### src/rtl/fpaddsub_pkg.sv
// Shared codes and constants for the FP32 add/sub rounding stage.
package fpaddsub_pkg;

  localparam logic [1:0] EXC_NORMAL = 2'b00;
  localparam logic [1:0] EXC_ZERO   = 2'b01;
  localparam logic [1:0] EXC_INF    = 2'b10;
  localparam logic [1:0] EXC_NAN    = 2'b11;

  localparam logic [31:0] FP32_QNAN = 32'h7FC0_0000;
  localparam logic [7:0]  EXP_MAX   = 8'hFF;

  localparam int FLAG_INEXACT   = 0;
  localparam int FLAG_UNDERFLOW = 1;
  localparam int FLAG_OVERFLOW  = 2;
  localparam int FLAG_INVALID   = 3;

  // Field order matches the Flags port: {invalid, overflow, underflow, inexact}.
  typedef struct packed {
    logic invalid;
    logic overflow;
    logic underflow;
    logic inexact;
  } flags_t;

endpackage

### src/rtl/fpaddsub_pack.sv
// Purpose: stage-2 exception priority, exponent carry and IEEE-754 packing.
// Latency: combinational.
// Backpressure: none; the enclosing pipeline register decides when to capture.
module fpaddsub_pack
  import fpaddsub_pkg::*;
#(
  parameter int MANT_W = 23,
  parameter int EXP_W  = 8
) (
  input  logic                    sign,
  input  logic [1:0]              exc,
  input  logic                    neg_e,
  input  logic                    zero_sum,
  input  logic [EXP_W:0]          norm_e,
  input  logic [MANT_W:0]         mant_r,
  input  logic                    inexact,
  output logic [EXP_W+MANT_W:0]   result,
  output flags_t                  flags
);

  logic                carry;
  logic [EXP_W+1:0]    exp_ext;
  logic [MANT_W-1:0]   mant;

  // One extra exponent bit so NormE at its maximum plus a rounding carry cannot wrap.
  assign carry   = mant_r[MANT_W];
  assign exp_ext = {1'b0, norm_e} + (EXP_W+2)'(carry);
  assign mant    = carry ? '0 : mant_r[MANT_W-1:0];

  always_comb begin
    result        = {sign, exp_ext[EXP_W-1:0], mant};
    flags         = '0;
    flags.inexact = inexact;
    if (exc == EXC_NAN) begin
      result        = FP32_QNAN;
      flags         = '0;
      flags.invalid = 1'b1;
    end else if (exc == EXC_INF) begin
      result = {sign, {EXP_W{1'b1}}, {MANT_W{1'b0}}};
      flags  = '0;
    end else if (exc == EXC_ZERO || zero_sum) begin
      result = {sign, {(EXP_W+MANT_W){1'b0}}};
      flags  = '0;
    end else if (neg_e || exp_ext == '0) begin
      result          = {sign, {(EXP_W+MANT_W){1'b0}}};
      flags.underflow = 1'b1;
      flags.inexact   = 1'b1;
    end else if (exp_ext >= {2'b00, {EXP_W{1'b1}}}) begin
      result         = {sign, {EXP_W{1'b1}}, {MANT_W{1'b0}}};
      flags.overflow = 1'b1;
      flags.inexact  = 1'b1;
    end
  end

endmodule

### src/rtl/fpaddsub_round_pipe.sv
// Purpose: round-to-nearest-even and pack FP32 add/sub result; FPADDSUB_STICKY_FLAGS_EN adds FlagsAcc.
// Latency: 2 cycles in-transfer to out_valid, one result per cycle when out_ready stays high.
// Backpressure: in_ready = !v1 | !v2 | out_ready, combinational, no skid buffer.
module fpaddsub_round_pipe
  import fpaddsub_pkg::*;
#(
  parameter int MANT_W = 23,
  parameter int EXP_W  = 8
) (
  input  logic                   clk,
  input  logic                   rst,
`ifdef FPADDSUB_STICKY_FLAGS_EN
  input  logic                   flag_clr,
  output logic [3:0]             FlagsAcc,
`endif
  input  logic                   in_valid,
  output logic                   in_ready,
  input  logic [MANT_W-1:0]      NormM,
  input  logic [EXP_W:0]         NormE,
  input  logic                   NegE,
  input  logic                   ZeroSum,
  input  logic                   FG,
  input  logic                   R,
  input  logic                   S,
  input  logic                   Sign,
  input  logic [1:0]             ExcIn,
  output logic                   out_valid,
  input  logic                   out_ready,
  output logic [EXP_W+MANT_W:0]  Result,
  output logic [3:0]             Flags
);

  logic                v1, v2;
  logic                adv2;
  logic                rnd_up;
  logic                s1_sign, s1_neg_e, s1_zero, s1_inexact;
  logic [1:0]          s1_exc;
  logic [EXP_W:0]      s1_norm_e;
  logic [MANT_W:0]     s1_mant_r;
  logic [EXP_W+MANT_W:0] pack_result;
  flags_t              pack_flags;

  assign adv2      = !v2 || out_ready;
  assign in_ready  = !v1 || adv2;
  assign out_valid = v2;
  // Ties (FG=1, R=S=0) round up only when the LSB is odd.
  assign rnd_up    = FG & (R | S | NormM[0]);

  always_ff @(posedge clk or posedge rst) begin
    if (rst) begin
      v1         <= 1'b0;
      v2         <= 1'b0;
      s1_sign    <= 1'b0;
      s1_exc     <= EXC_NORMAL;
      s1_neg_e   <= 1'b0;
      s1_zero    <= 1'b0;
      s1_norm_e  <= '0;
      s1_mant_r  <= '0;
      s1_inexact <= 1'b0;
      Result     <= '0;
      Flags      <= '0;
    end else begin
      if (in_ready) v1 <= in_valid;
      if (in_valid && in_ready) begin
        s1_sign    <= Sign;
        s1_exc     <= ExcIn;
        s1_neg_e   <= NegE;
        s1_zero    <= ZeroSum;
        s1_norm_e  <= NormE;
        s1_mant_r  <= {1'b0, NormM} + (MANT_W+1)'(rnd_up);
        s1_inexact <= FG | R | S;
      end
      if (adv2) v2 <= v1;
      if (v1 && adv2) begin
        Result <= pack_result;
        Flags  <= pack_flags;
      end
    end
  end

  fpaddsub_pack #(
    .MANT_W (MANT_W),
    .EXP_W  (EXP_W)
  ) u_pack (
    .sign     (s1_sign),
    .exc      (s1_exc),
    .neg_e    (s1_neg_e),
    .zero_sum (s1_zero),
    .norm_e   (s1_norm_e),
    .mant_r   (s1_mant_r),
    .inexact  (s1_inexact),
    .result   (pack_result),
    .flags    (pack_flags)
  );

`ifdef FPADDSUB_STICKY_FLAGS_EN
  // A clear that lands on a transfer keeps that transfer's flags.
  always_ff @(posedge clk or posedge rst) begin
    if (rst) begin
      FlagsAcc <= '0;
    end else if (flag_clr) begin
      FlagsAcc <= (v2 && out_ready) ? Flags : 4'h0;
    end else if (v2 && out_ready) begin
      FlagsAcc <= FlagsAcc | Flags;
    end
  end
`endif

endmodule
### config.mk
export PLATFORM = ihp-sg13g2
export DESIGN_NAME = fpaddsub_round_pipe
export DESIGN_NICKNAME = d
export VERILOG_FILES = /design/src/rtl/fpaddsub_pkg.sv /design/src/rtl/fpaddsub_pack.sv /design/src/rtl/fpaddsub_round_pipe.sv
export SDC_FILE = /design/constraint.sdc
export NUM_CORES = 1
export LEC_CHECK = 0
export BUFFER_PORTS_ARGS = -buffer_cell sg13g2_buf_2
export CORE_ASPECT_RATIO = 1.1
export CORE_UTILIZATION = 45
export DETAILED_ROUTE_END_ITERATION = 16
export PLACE_DENSITY = 0.8
export SYNTH_ARGS = -nofsm -noshare
export SYNTH_HDL_FRONTEND = slang
export SYNTH_SLANG_ARGS = --single-unit
### constraint.sdc
create_clock -name clk -period 2.5 [get_ports clk]
set_input_delay 0.5 -clock clk [delete_from_list [all_inputs] [get_ports clk]]
set_output_delay 0.5 -clock clk [all_outputs]
set_load 0.01 [all_outputs]
==> metrics.sh, run 1 <==
GRT_FIRST_PASS_WIRELENGTH_UM=18400
DRT_ITER0_MARKERS=172
MAX_SLEW.WORST_PIN.SLEW_PS=326
FINALWEIGHTEDCONGESTION=0.494
FANOUT_VIOLATIONS=1
NETLIST-CELL-TYPE-COUNT=32
SEQUENTIAL_ELEMENT_SHARE_OF_THE_SYNTHESIZED_AREA_PCT=57.6
POST_CTS.REPAIR.SETUP_BUFFERS=0
TRITONCTS_CLOCK_TREE='built'
IOPINCOUNT=82
WORST_CASE_VDD_IR_DROP_mV=5.44
SYNTH_CELLS=345
POSTROUTEWIRELENGTH_UM=11700
FILLERS=783
ANTENNA_VIOLATING_NETS_POST_ROUTE=0
PLACE_HPWL_UM=9500
STATUS='finished, violations left'
FINAL_COMMON_CELL='sg13g2_buf_2'
START_UTIL_PCT=45.7
ANTENNA_VIOLATIONS_BEFORE_REPAIR=0
MAX-SLEW-MARGIN-REL_PCT=87.0
DIE_HEIGHT_UM=161
DR_TOTAL_VIAS=2741
ROUTE.DETAILED.VIAS_PER_INST=5.92
CPMAXSTAGEDELAYCELL='sg13g2_nor4_2'
DRT_DRC_VIOLATIONS_LEFT=0
HTREE_LEVELS=4
CORE_AREA_SQ_MM=0.0143
CTS.SINK_COUNT=77
UTILIZATION_PCT=54.4
POST_SYNTH.CELL_AREA_AVG_SQ_UM=19.0
TIMING_WORST_SETUP_PATH_TYPE='input port to register'
LAYOUT_COMMON_CELLS='sg13g2_buf_2 (86), sg13g2_dfrbpq_1 (77), sg13g2_nand2_1 (43)'
ROW_COUNT=33
FAILING_CHECKS='max-fanout violations'
PIN_COUNT_OF_THE_BIGGEST_NET_ENTERING_GLOBAL_ROUTING=17
CTS_ROOT_BUF='sg13g2_buf_4'
WHS_PATH_DEPTH=2
CELLPOWERDENSITY_mW_PER_MM2=381
FIN_NETS=506
HOLDBUFCOUNTCTS=0
R2R_SLACK_PS=1090
GROUTE.USAGE.OVERALL_PCT=6.76
GRT-OVFL-TOTAL=0
AVERAGE_WIRE_LENGTH_PER_CELL_AFTER_DETAIL_ROUTING_UM=25.3
CTS_REPAIR_RESIZE_COUNT=0
HOLD_PATH.STARTPOINT='s1_mant_r[9]$_DFFE_PP0P_'
PORT_BUFFERS=81
DIEWIDTH_UM=150
GRT_SETUP_UNREPAIRED='no'
CLK_PIN_SLEW_WORST_PATHS_PS=30
CRITICAL_PATH.ENDPOINT_TYPE='register'
CRITPATHMAXSTAGEDELAY_PS=310
PERIOD_NEEDED_PS=1480
MAX-CLOCK-PATH-BUFFERS=2
SYNTHTOLAYOUTAREAGROWTH_PCT=19.0
POST_SYNTH_INSTANCE_AREA_SQ_MM=0.00654
SKEW_PAIR_LATE_INSERTION_DELAY_PS=330
HOLD-PATH-ENDPOINT='s1_mant_r[9]$_DFFE_PP0P_'
REPORT.FINAL.SLEW_VIOL_COUNT=0
YS_FF_LATCH=77
NUMBER_OF_GLOBAL_ROUTE_VIAS_BEFORE_REPAIR=2853
DIEAREA_SQ_MM=0.0242
FIN_TNS_SETUP_PS=0
SYNTH_WARNINGS=1
CRITICAL_PATH_PEAK_FANOUT=8
POST-ROUTE-PERIOD-UTIL_PCT=59.3
RR_WORST_DEPTH=6
DRTPASS1ITERATIONS=4
LAYOUT-DRIVE-GT1-SHARE_PCT=24.0
N_TAP_CELL=0
LEAKAGE_nW=454
CRITPATHREQUIREDTIME_PS=2710
CAP_VIOLATIONS=0
CRIT_PATH_CELL_TRACE='buf_2 -> nand2b_2 -> nand2_2 -> or4_1 -> nor4_2 -> buf_1 -> a21o_1'
HP-CLASS='register to register'
HOLD_VIOLATIONS=0
SETUP_VIOL=0
R2R_END='Result[5]$_DFFE_PP0P_'
SKEW_PS=3.40
R2R_START='out_valid$_DFFE_PP0P_'
SETUP.WORST_PATH.START_CLASS='input port'
CRIT_ARRIVAL_PS=1700
INSERTED_DIODES=0
CLOCK.FMAX_GHz=0.674
SYNTHESIS.NETS=389
TRITONCTS.NUM_BUFFERS=17
## worst max path at each step
stage / start / end / slack (ps) / cells after the start
after floorplan: rst / Flags[0]$_DFFE_PP0P_ / 450 / 1
after global placement: out_ready / Result[10]$_DFFE_PP0P_ / 700 / 7
after detailed placement: out_ready / Result[5]$_DFFE_PP0P_ / 680 / 7
after CTS: out_ready / Result[5]$_DFFE_PP0P_ / 1020 / 7
after global routing: out_ready / Result[5]$_DFFE_PP0P_ / 910 / 7
final: out_ready / Result[5]$_DFFE_PP0P_ / 1020 / 7
## Yosys cell counts, drive strengths merged
master  number  share of area (%)
a21o        24                4.7
or2          2               0.28
xnor2        7                1.6
a21oi        4               0.55
inv         15                1.2
and3         4               0.78
nor2        11                1.3
nand2b       4               0.64
o21ai       33                4.6
a221oi       4               0.89
dfrbpq      77                 58
a22oi        4               0.66
and4         3               0.67
or4          1               0.22
nand4       10                1.7
nor2b        3               0.42
and2        25                3.5
buf         14                2.1
nor4         3               0.67
nand2       44                4.9
nand3b       1               0.19
nor3         7                1.1
mux2        15                4.2
nand3       11                1.5
xor2        19                4.2
## per-stage QoR
step,cells,hold slack [ps],power (mW),worst slack (ps),instance area [sq um]
2_1_floorplan,345,262,2.06,454,6540
3_3_place_gp,443,273,2.18,696,7380
3_5_place_dp,443,277,2.20,676,7380
4_1_cts,463,286,2.99,1020,7790
5_1_grt,463,298,3.09,914,7790
6_report,463,284,2.97,1020,7790
## cell families after synthesis
| group | count (synthesis) | synth area share, % |
|---|---|---|
| buffers and inverters | 29 | 3.30 |
| AOI/OAI and AO/OA | 69 | 11.3 |
| muxes | 15 | 4.16 |
| and+or+nand+nor | 129 | 17.8 |
| DFF | 77 | 57.6 |
| xor gates and xnor gates | 26 | 5.77 |
## metal layers
| metal | track usage (%) | vias up | part of all wire [%] | routed length, um |
|---|---|---|---|---|
| Metal5 | 0 | - | 0 | 0 |
| Metal4 | 0 | 0 | 1.7 | 197 |
| Metal3 | 10.3 | 44 | 42 | 4970 |
| Metal2 | 17.4 | 1217 | 56 | 6550 |
| Metal1 | - | 1480 | - | - |
## cell type report
| class | count | area [sq um] | area share, % |
|---|---|---|---|
| inverters | 15 | 81.6 | 1.05 |
| multi-input cells | 239 | 2560 | 32.8 |
| clock inverters | 3 | 16.3 | 0.210 |
| repair buffers | 112 | 969 | 12.4 |
| flip-flops and latches | 77 | 3770 | 48.4 |
| clock buffers | 17 | 392 | 5.03 |
## critical path: cells and delay by family
kind            cells  cell delay (ps)
simple gates        4              760
buf+inv             2              280
compound gates      1              140
## flip-flops by register name (all words and copies together) (netlist names)
| register | cells |
|---|---|
| s1_zero | 1 |
| v1 | 1 |
| Flags | 4 |
| s1_inexact | 1 |
| s1_norm_e | 9 |
| out_valid | 1 |
| s1_neg_e | 1 |
| Result | 32 |
| s1_exc | 2 |
| s1_sign | 1 |
| s1_mant_r | 24 |
## power breakdown
part	internal (mW)	switching, mW
Clock	0.485	0.304
Combinational	0.135	0.151
Sequential	1.83	0.0612
Total	2.45	0.517
No activity file was read; power rests on OpenSTA's default activity.
==> run 2, diff against run 1 <==
Settings changed: PLACE_DENSITY 0.8 to 0.83.
Clock period 2.5 ns to 1.2 ns, I/O delays scaled along.
==> metrics.sh, run 2 (synthesis results as in run 1) <==
LAYOUT-DRIVE-GT1-SHARE_PCT=26.0  # +2.1 points
GRT_SETUP_UNREPAIRED='yes'
MAX-SLEW-MARGIN-REL_PCT=89.8  # +2.9 points
MAX_SLEW.WORST_PIN.SLEW_PS=255  # -72.0 ps
GRT_FIRST_PASS_WIRELENGTH_UM=20400  # +11%
TRITONCTS.NUM_BUFFERS=17  # unchanged
HP-CLASS='input port to register'
ANTENNA_VIOLATING_NETS_POST_ROUTE=0  # unchanged
STATUS='finished, violations left'
CTS_ROOT_BUF='sg13g2_buf_4'
CRIT_ARRIVAL_PS=1340  # -360 ps
PATH_DELAY_FAMILY='simple AND/OR/NAND/NOR gates'
REG.LARGEST.LIST='Result x32, s1_mant_r x24, s1_norm_e x9'
WORST_SLACK_PS=76.3  # -941 ps
WORSTSETUPSTARTPOINT='out_valid$_DFFE_PP0P_'
FIN_NETS=550  # +8.7%
TIMING.CRITICAL_PATH.TO='Result[14]$_DFFE_PP0P_'
R2R_END='Result[14]$_DFFE_PP0P_'
REPORT.FINAL.SLEW_VIOL_COUNT=0  # unchanged
CPMOSTUSEDCELL='sg13g2_buf_8'
CLK_PIN_SLEW_WORST_PATHS_PS=30  # about the same
LAYOUT_COMMON_CELLS='sg13g2_buf_2 (91), sg13g2_dfrbpq_1 (75), sg13g2_buf_1 (56)'
CRIT_PATH_CELL_TRACE='nand2b_2 -> nand2_2 -> or4_1 -> nor4_2 -> buf_8 -> buf_8 -> a21o_1'
ROUTE.DETAILED.VIAS_PER_INST=5.97  # +0.78%
ANTENNA_VIOLATIONS_BEFORE_REPAIR=0  # unchanged
SETUP.WORST_PATH.START_CLASS='register'
INSERTED_DIODES=0  # unchanged
IOPINCOUNT=82  # unchanged
PIN_COUNT_OF_THE_BIGGEST_NET_ENTERING_GLOBAL_ROUTING=17  # unchanged
WORST_CASE_VDD_IR_DROP_mV=8.29  # +52%
MOST_FLOPS_REGISTER='Result'
WHS_PATH_DEPTH=2  # unchanged
HOLD_VIOLATIONS=0  # unchanged
LARGEST_REGISTER_FFS=32  # unchanged
SKEW_PAIR_LATE_INSERTION_DELAY_PS=330  # about the same
SYNTHTOLAYOUTAREAGROWTH_PCT=26.6
CRITICAL_PATH_PEAK_FANOUT=8  # unchanged
DRT_DRC_VIOLATIONS_LEFT=0  # unchanged
POSTROUTEWIRELENGTH_UM=13000  # +11%
N_TAP_CELL=0  # unchanged
CRITICAL_PATH_DEPTH=7  # unchanged
TRITONCTS_CLOCK_TREE='built'
GRT-OVFL-TOTAL=0  # unchanged
CRITPATHMAXSTAGEDELAY_PS=200  # -110 ps
FINALWEIGHTEDCONGESTION=0.502  # +1.7%
LEAKAGE_nW=430  # -5.3%
ROW_COUNT=33  # unchanged
PLACED_CELLS_INCL_TAPS=483  # +9.0%
FANOUT_VIOLATIONS=1  # unchanged
HOLD_SLACK_PS=93.5  # -191 ps
GROUTE.USAGE.OVERALL_PCT=7.51  # +0.75 points
DRTPASS1ITERATIONS=4  # unchanged
START_UTIL_PCT=45.7  # unchanged
CRITPATHREQUIREDTIME_PS=1420  # -1290 ps
AVERAGE_WIRE_LENGTH_PER_CELL_AFTER_DETAIL_ROUTING_UM=25.7  # +1.5%
PORT_BUFFERS=81  # unchanged
CRITICAL_PATH.ENDPOINT_TYPE='register'
CORE_AREA_SQ_MM=0.0143  # unchanged
SETUP_VIOL=0  # unchanged
FIN_TNS_SETUP_PS=0  # unchanged
PLACEMENT.SETUP.WORST_SLACK_PS=-105  # -781 ps
HTREE_LEVELS=4  # unchanged
POST-ROUTE-PERIOD-UTIL_PCT=93.6
CAP_VIOLATIONS=0  # unchanged
DIE_HEIGHT_UM=161  # unchanged
MAX-CLOCK-PATH-BUFFERS=2  # unchanged
HOLDBUFCOUNTCTS=0  # unchanged
DIEAREA_SQ_MM=0.0242  # unchanged
PERIOD_NEEDED_PS=1120
FILLERS=772  # -1.4%
FAILING_CHECKS='max-fanout violations'
DRT_ITER0_MARKERS=167  # -2.9%
TIMING_WORST_SETUP_PATH_TYPE='register to register'
CELLPOWERDENSITY_mW_PER_MM2=758  # +99%
CLOCK.FMAX_GHz=0.890
RR_WORST_DEPTH=7  # +1
R2R_START='out_valid$_DFFE_PP0P_'
FINAL_COMMON_CELL='sg13g2_buf_2'
DIEWIDTH_UM=150  # unchanged
R2R_SLACK_PS=80  # -1010 ps
CTS.SINK_COUNT=77  # unchanged
STDCELL_COUNT=507  # +9.5%
PLACE_HPWL_UM=10600  # +12%
DR_TOTAL_VIAS=3025  # +10%
CPMAXSTAGEDELAYCELL='sg13g2_or4_1'
SKEW_PS=4.81  # +1.41 ps
UTILIZATION_PCT=57.9  # +3.5 points
NUMBER_OF_GLOBAL_ROUTE_VIAS_BEFORE_REPAIR=3160  # +11%
PATH_BUF_INV=2  # unchanged
[run 2: cell count changes in the layout (fill, tap and decap cells not counted), sizes merged]
cell and delta:
buf +44
[run 2: through the flow]
stage | cell area (sq um) | power (mW)
6_report | 8280 | 6.28
5_1_grt | 8280 | 6.52
4_1_cts | 8230 | 6.31
3_5_place_dp | 7820 | 4.65
3_3_place_gp | 7810 | 4.60
2_1_floorplan | 6550 | 4.29
[run 2: worst min-delay path by stage]
stage | startpoint | to | slack (ps)
global route | NormE[8] | s1_norm_e[8]$_DFFE_PP0P_ | 70
finish | in_valid | v1$_DFFE_PP0P_ | 90
detailed placement | s1_mant_r[7]$_DFFE_PP0P_ | s1_mant_r[7]$_DFFE_PP0P_ | 280
floorplan | s1_mant_r[10]$_DFFE_PP0P_ | s1_mant_r[10]$_DFFE_PP0P_ | 260
CTS | NormE[6] | s1_norm_e[6]$_DFFE_PP0P_ | 80
global placement | Result[31]$_DFFE_PP0P_ | Result[31]$_DFFE_PP0P_ | 270
[run 2: where the power goes]
group          total [mW]  internal [mW]  switching [mW]
clock                1.66           1.01           0.648
combinational       0.682          0.330           0.352
sequential           3.94           3.82           0.124
total                6.28           5.16            1.12
[run 2: routing by layer]
metal	vias up	wire length (um)	global-route usage (%)
Metal2	1350	7370	20.0
Metal5	-	0	0
Metal3	102	5190	10.9
Metal1	1573	-	-
Metal4	0	474	0.0924
[run 2: final cells by class]
type / instances / area [sq um] / area share, %
inverter: 15 / 83.5 / 1.01
clock inverter: 3 / 16.3 / 0.197
clock buffer: 17 / 392 / 4.73
multi-input combinational: 239 / 2580 / 31.2
sequential: 77 / 3780 / 45.6
timing repair buffer: 156 / 1440 / 17.3
[run 2: worst register-to-register path: cells and delay by family (launching register included)]
family | cells | stage delay (ps)
buffers and inverters | 2 | 220
AOI/OAI and AO/OA | 1 | 100
DFF | 1 | 190
and+or+nand+nor | 4 | 510
[run 2: what timing repair did]
| action | CTS | global route |
|---|---|---|
| endpoints found under the setup margin | 5 | 27 |
| pin swaps | 0 | 3 |
| resized for setup | 1 | 5 |
| setup buffers | 0 | 4 |
==> run 3, diff against run 2 <==
Settings changed: CORE_UTILIZATION 45 to 50, PLACE_DENSITY 0.83 to 0.89, SYNTH_HIERARCHICAL set to 1.
==> metrics.sh, run 3 <==
CPMAXSTAGEDELAYCELL='sg13g2_nor4_2'
CRITICAL_PATH_PEAK_FANOUT=6  # -2
SYNTH_FLOP_CELL='sg13g2_dfrbpq_1'
N_TAP_CELL=0  # unchanged
LEAKAGE_nW=372  # -14%
GRT_SETUP_UNREPAIRED='yes'
DIEAREA_SQ_MM=0.0233  # -3.8%
FAILING_CHECKS='max-fanout violations'
SYNTH_COMPOUND_GATE_AREA_SHARE_PCT=5.85  # -5.5 points
TRITONCTS.NUM_BUFFERS=17  # unchanged
CRIT_ARRIVAL_PS=1390  # +50 ps
SETUP_VIOL=0  # unchanged
R2R_SLACK_PS=30  # -50 ps
DR_TOTAL_VIAS=3050  # +0.83%
WHS_PATH_DEPTH=2  # unchanged
LIBRARY_CELL_WITH_THE_HIGHEST_INSTANCE_COUNT_AFTER_SYNTHESIS='sg13g2_dfrbpq_1'
SYNTH_WARNINGS=4  # +3
PLACE_HPWL_UM=10600  # about the same
MOST_FLOPS_REGISTER='Result'
METAL3ROUTEDLENGTH_UM=5410  # +4.2%
SKEW_PS=2.88  # -1.93 ps
CRIT_PATH_CELL_TRACE='nor4_2 -> o21ai_1 -> nor4_2 -> buf_4 -> and2_1 -> mux2_1'
SKEW_PAIR_LATE_INSERTION_DELAY_PS=330  # about the same
GROUTE.USAGE.OVERALL_PCT=8.02  # +0.52 points
CRITICAL_PATH_DEPTH=6  # -1
GRT_FIRST_PASS_WIRELENGTH_UM=20600  # +0.70%
PATH_BUF_INV=1  # -1
NETLIST_TOP_CELLS_AREA='sg13g2_dfrbpq_1 (55%), sg13g2_mux2_1 (14%), sg13g2_nand2_1 (3.8%)'
PATH_DELAY_FAMILY='simple AND/OR/NAND/NOR gates'
CTS.SINK_COUNT=77  # unchanged
FIN_TOTAL_PWR_mW=6.45  # +2.7%
RR_WORST_DEPTH=6  # -1
REPORT.FINAL.SLEW_VIOL_COUNT=0  # unchanged
HTREE_LEVELS=4  # unchanged
HP-CLASS='input port to register'
PORT_BUFFERS=81  # unchanged
PLACED_AREA_SQ_MM=0.00799  # +2.2%
SYNTHESIS.NETS=393  # +1.0%
FIN_NETS=545  # -0.91%
GRT-OVFL-TOTAL=0  # unchanged
DRTPASS1ITERATIONS=4  # unchanged
PIN_COUNT_OF_THE_BIGGEST_NET_ENTERING_GLOBAL_ROUTING=17  # unchanged
NETLIST-CELL-TYPE-COUNT=33  # +3.1%
IOPINCOUNT=82  # unchanged
R2R_END='Result[9]$_DFFE_PP0P_'
DRT_DRC_VIOLATIONS_LEFT=0  # unchanged
CLOCK.FMAX_GHz=0.851  # -4.3%
POST_SYNTH_AND_OR_NAND_NOR_AREA_FRACTION_PCT=17.2  # -0.58 points
WL_METAL2_UM=7270  # -1.3%
SEQUENTIAL_ELEMENT_SHARE_OF_THE_SYNTHESIZED_AREA_PCT=54.6  # -3.1 points
LAYOUT_COMMON_CELLS='sg13g2_buf_2 (101), sg13g2_dfrbpq_1 (71), sg13g2_mux2_1 (52)'
SYNTHXORXNORAREAFRAC_PCT=4.83  # -0.94 points
CTS_ROOT_BUF='sg13g2_buf_4'
YOSYS.AREA.TOP_TYPE_SHARE_PCT=54.6  # -3.1 points
DOMINANT_COMBINATIONAL_CELL_FAMILY_BY_AREA_AFTER_SYNTHESIS='simple AND/OR/NAND/NOR gates'
CELLPOWERDENSITY_mW_PER_MM2=761  # +0.38%
ANTENNA_VIOLATING_NETS_POST_ROUTE=0  # unchanged
START_UTIL_PCT=51.1  # +5.4 points
HOLD_VIOLATIONS=0  # unchanged
METAL4WIRELENGTH_UM=494  # +4.2%
POST_SYNTH.CELL_AREA_AVG_SQ_UM=19.8  # +4.4%
AVERAGE_WIRE_LENGTH_PER_CELL_AFTER_DETAIL_ROUTING_UM=26.3  # +2.2%
HOLD-PATH-ENDPOINT='v1$_DFFE_PP0P_'
ANTENNA_VIOLATIONS_BEFORE_REPAIR=0  # unchanged
CAP_VIOLATIONS=0  # unchanged
FINAL_COMMON_CELL='sg13g2_buf_2'
HOLD_SLACK_PS=82.1  # -11.4 ps
CLK_PIN_SLEW_WORST_PATHS_PS=30  # about the same
STDCELL_COUNT=502  # -0.99%
DRT_ITER0_MARKERS=234  # +40%
FINALWEIGHTEDCONGESTION=0.516  # +2.8%
TRITONCTS_CLOCK_TREE='built'
POST-ROUTE-PERIOD-UTIL_PCT=97.9  # +4.2 points
YOSYS-TOP-CELLS-COUNT='sg13g2_dfrbpq_1 (77), sg13g2_mux2_1 (52), sg13g2_nand2_1 (36)'
INSERTED_DIODES=0  # unchanged
POSTROUTEWIRELENGTH_UM=13200  # +1.2%
PLACED_CELLS_INCL_TAPS=475  # -1.7%
MAX-CLOCK-PATH-BUFFERS=2  # unchanged
WORST_CASE_VDD_IR_DROP_mV=9.58  # +16%
REG.LARGEST.LIST='Result x32, s1_mant_r x24, s1_norm_e x9'
CPMOSTUSEDCELL='sg13g2_nor4_2'
PERIOD_NEEDED_PS=1170  # +50.7 ps
ROUTE.DETAILED.VIAS_PER_INST=6.08  # +1.8%
LAYOUT-DRIVE-GT1-SHARE_PCT=27.3  # +1.3 points
TIMING_WORST_SETUP_PATH_TYPE='register to register'
CRITPATHMAXSTAGEDELAY_PS=200  # about the same
CRITICAL_PATH.ENDPOINT_TYPE='register'
SYNTH_AREA_LEADER_CELL='sg13g2_dfrbpq_1'
NUMBER_OF_GLOBAL_ROUTE_VIAS_BEFORE_REPAIR=3123  # -1.2%
UTILIZATION_PCT=62.6  # +4.7 points
CORE_AREA_SQ_MM=0.0135  # -5.5%
R2R_START='s1_exc[0]$_DFFE_PP0P_'
LARGEST_REGISTER_FFS=32  # unchanged
SETUP.WORST_PATH.START_CLASS='register'
SYNTH_CELLS=349  # +1.2%
DIE_HEIGHT_UM=158  # -2.0%
FANOUT_VIOLATIONS=1  # unchanged
POST_ROUTE_CELL_AREA_SQ_MM=0.00847  # +2.3%
ROW_COUNT=32  # -3.0%
MAX_SLEW.WORST_PIN.SLEW_PS=339  # +84.9 ps
POST_SYNTH_INSTANCE_AREA_SQ_MM=0.00691  # +5.6%
DIEWIDTH_UM=147  # -1.9%
YS_FF_LATCH=77  # unchanged
HOLDBUFCOUNTCTS=0  # unchanged
SYNTHTOLAYOUTAREAGROWTH_PCT=22.6
HOLD_PATH.STARTPOINT='in_valid'
CRITPATHREQUIREDTIME_PS=1410  # about the same
MAX-SLEW-MARGIN-REL_PCT=86.5  # -3.4 points
STATUS='finished, violations left'
SYNTH.AREA.MUX_SHARE_PCT=13.6  # +9.5 points
-- run 3: cell types whose count changed in the layout (fill, tap and decap cells not counted), sizes merged, moves of 4 or more --
| cell | previous run | this run |
|---|---|---|
| inv | 18 | 12 |
| a21oi | 4 | 12 |
| nand2 | 44 | 36 |
| a21o | 24 | 2 |
| buf | 173 | 168 |
| a221oi | 4 | 0 |
| mux2 | 15 | 52 |
| o21ai | 33 | 28 |
-- run 3: final cells by class --
class | count | area [sq um]
Timing Repair Buffer | 151 | 1360
Sequential cell | 77 | 3780
Multi-Input combinational cell | 245 | 2870
Inverter | 9 | 50.8
Clock inverter | 3 | 16.3
Clock buffer | 17 | 392
Fill cell | 683 | 5050
-- run 3: worst max path at each step --
stage / to / slack [ps] / startpoint
floorplan: s1_mant_r[16]$_DFFE_PP0P_ / 30 / NormM[2]
global placement: s1_mant_r[11]$_DFFE_PP0P_ / 10 / NormM[2]
detailed placement: Result[12]$_DFFE_PP0P_ / -50 / s1_neg_e$_DFFE_PP0P_
CTS: Result[9]$_DFFE_PP0P_ / -10 / s1_exc[1]$_DFFE_PP0P_
global route: Result[9]$_DFFE_PP0P_ / -50 / s1_exc[0]$_DFFE_PP0P_
finish: Result[9]$_DFFE_PP0P_ / 30 / s1_exc[0]$_DFFE_PP0P_
-- run 3: report_power, final --
part,switching (mW),internal [mW]
combinational,0.376,0.418
sequential,0.138,3.86
clock,0.647,1.01
total,1.16,5.29
-- run 3: what timing repair did --
action / CTS / global route
endpoints found under the setup margin: 21 / 31
hold endpoints to repair: 0 / 0
pin swaps: 5 / 20
resized for setup: 4 / 6
setup buffers: 3 / 5
-- run 3: stage by stage --
| step | setup TNS, ps | setup WS [ps] |
|---|---|---|
| floorplan | 0 | 29.9 |
| global placement | 0 | 11.7 |
| detailed placement | -456 | -45.7 |
| CTS | -13.4 | -10.2 |
| global route | -600 | -49.8 |
| finish | 0 | 25.5 |
-- run 3: routing by layer --
metal | vias to the layer above | GRT usage, % | part of all wire [%]
Metal1 | 1576 | - | -
Metal2 | 1385 | 21.9 | 55
Metal3 | 86 | 11.6 | 41
Metal4 | 3 | 0 | 3.7
Metal5 | - | 0 | 0.076
-- run 3: kinds of logic (layout without fill, tap and decap cells) --
logic type | after synthesis | after routing
buf+inv | 27 | 180
mux | 52 | 52
xor+xnor | 23 | 23
simple gates | 127 | 127
flops | 77 | 77
compound gates | 43 | 43
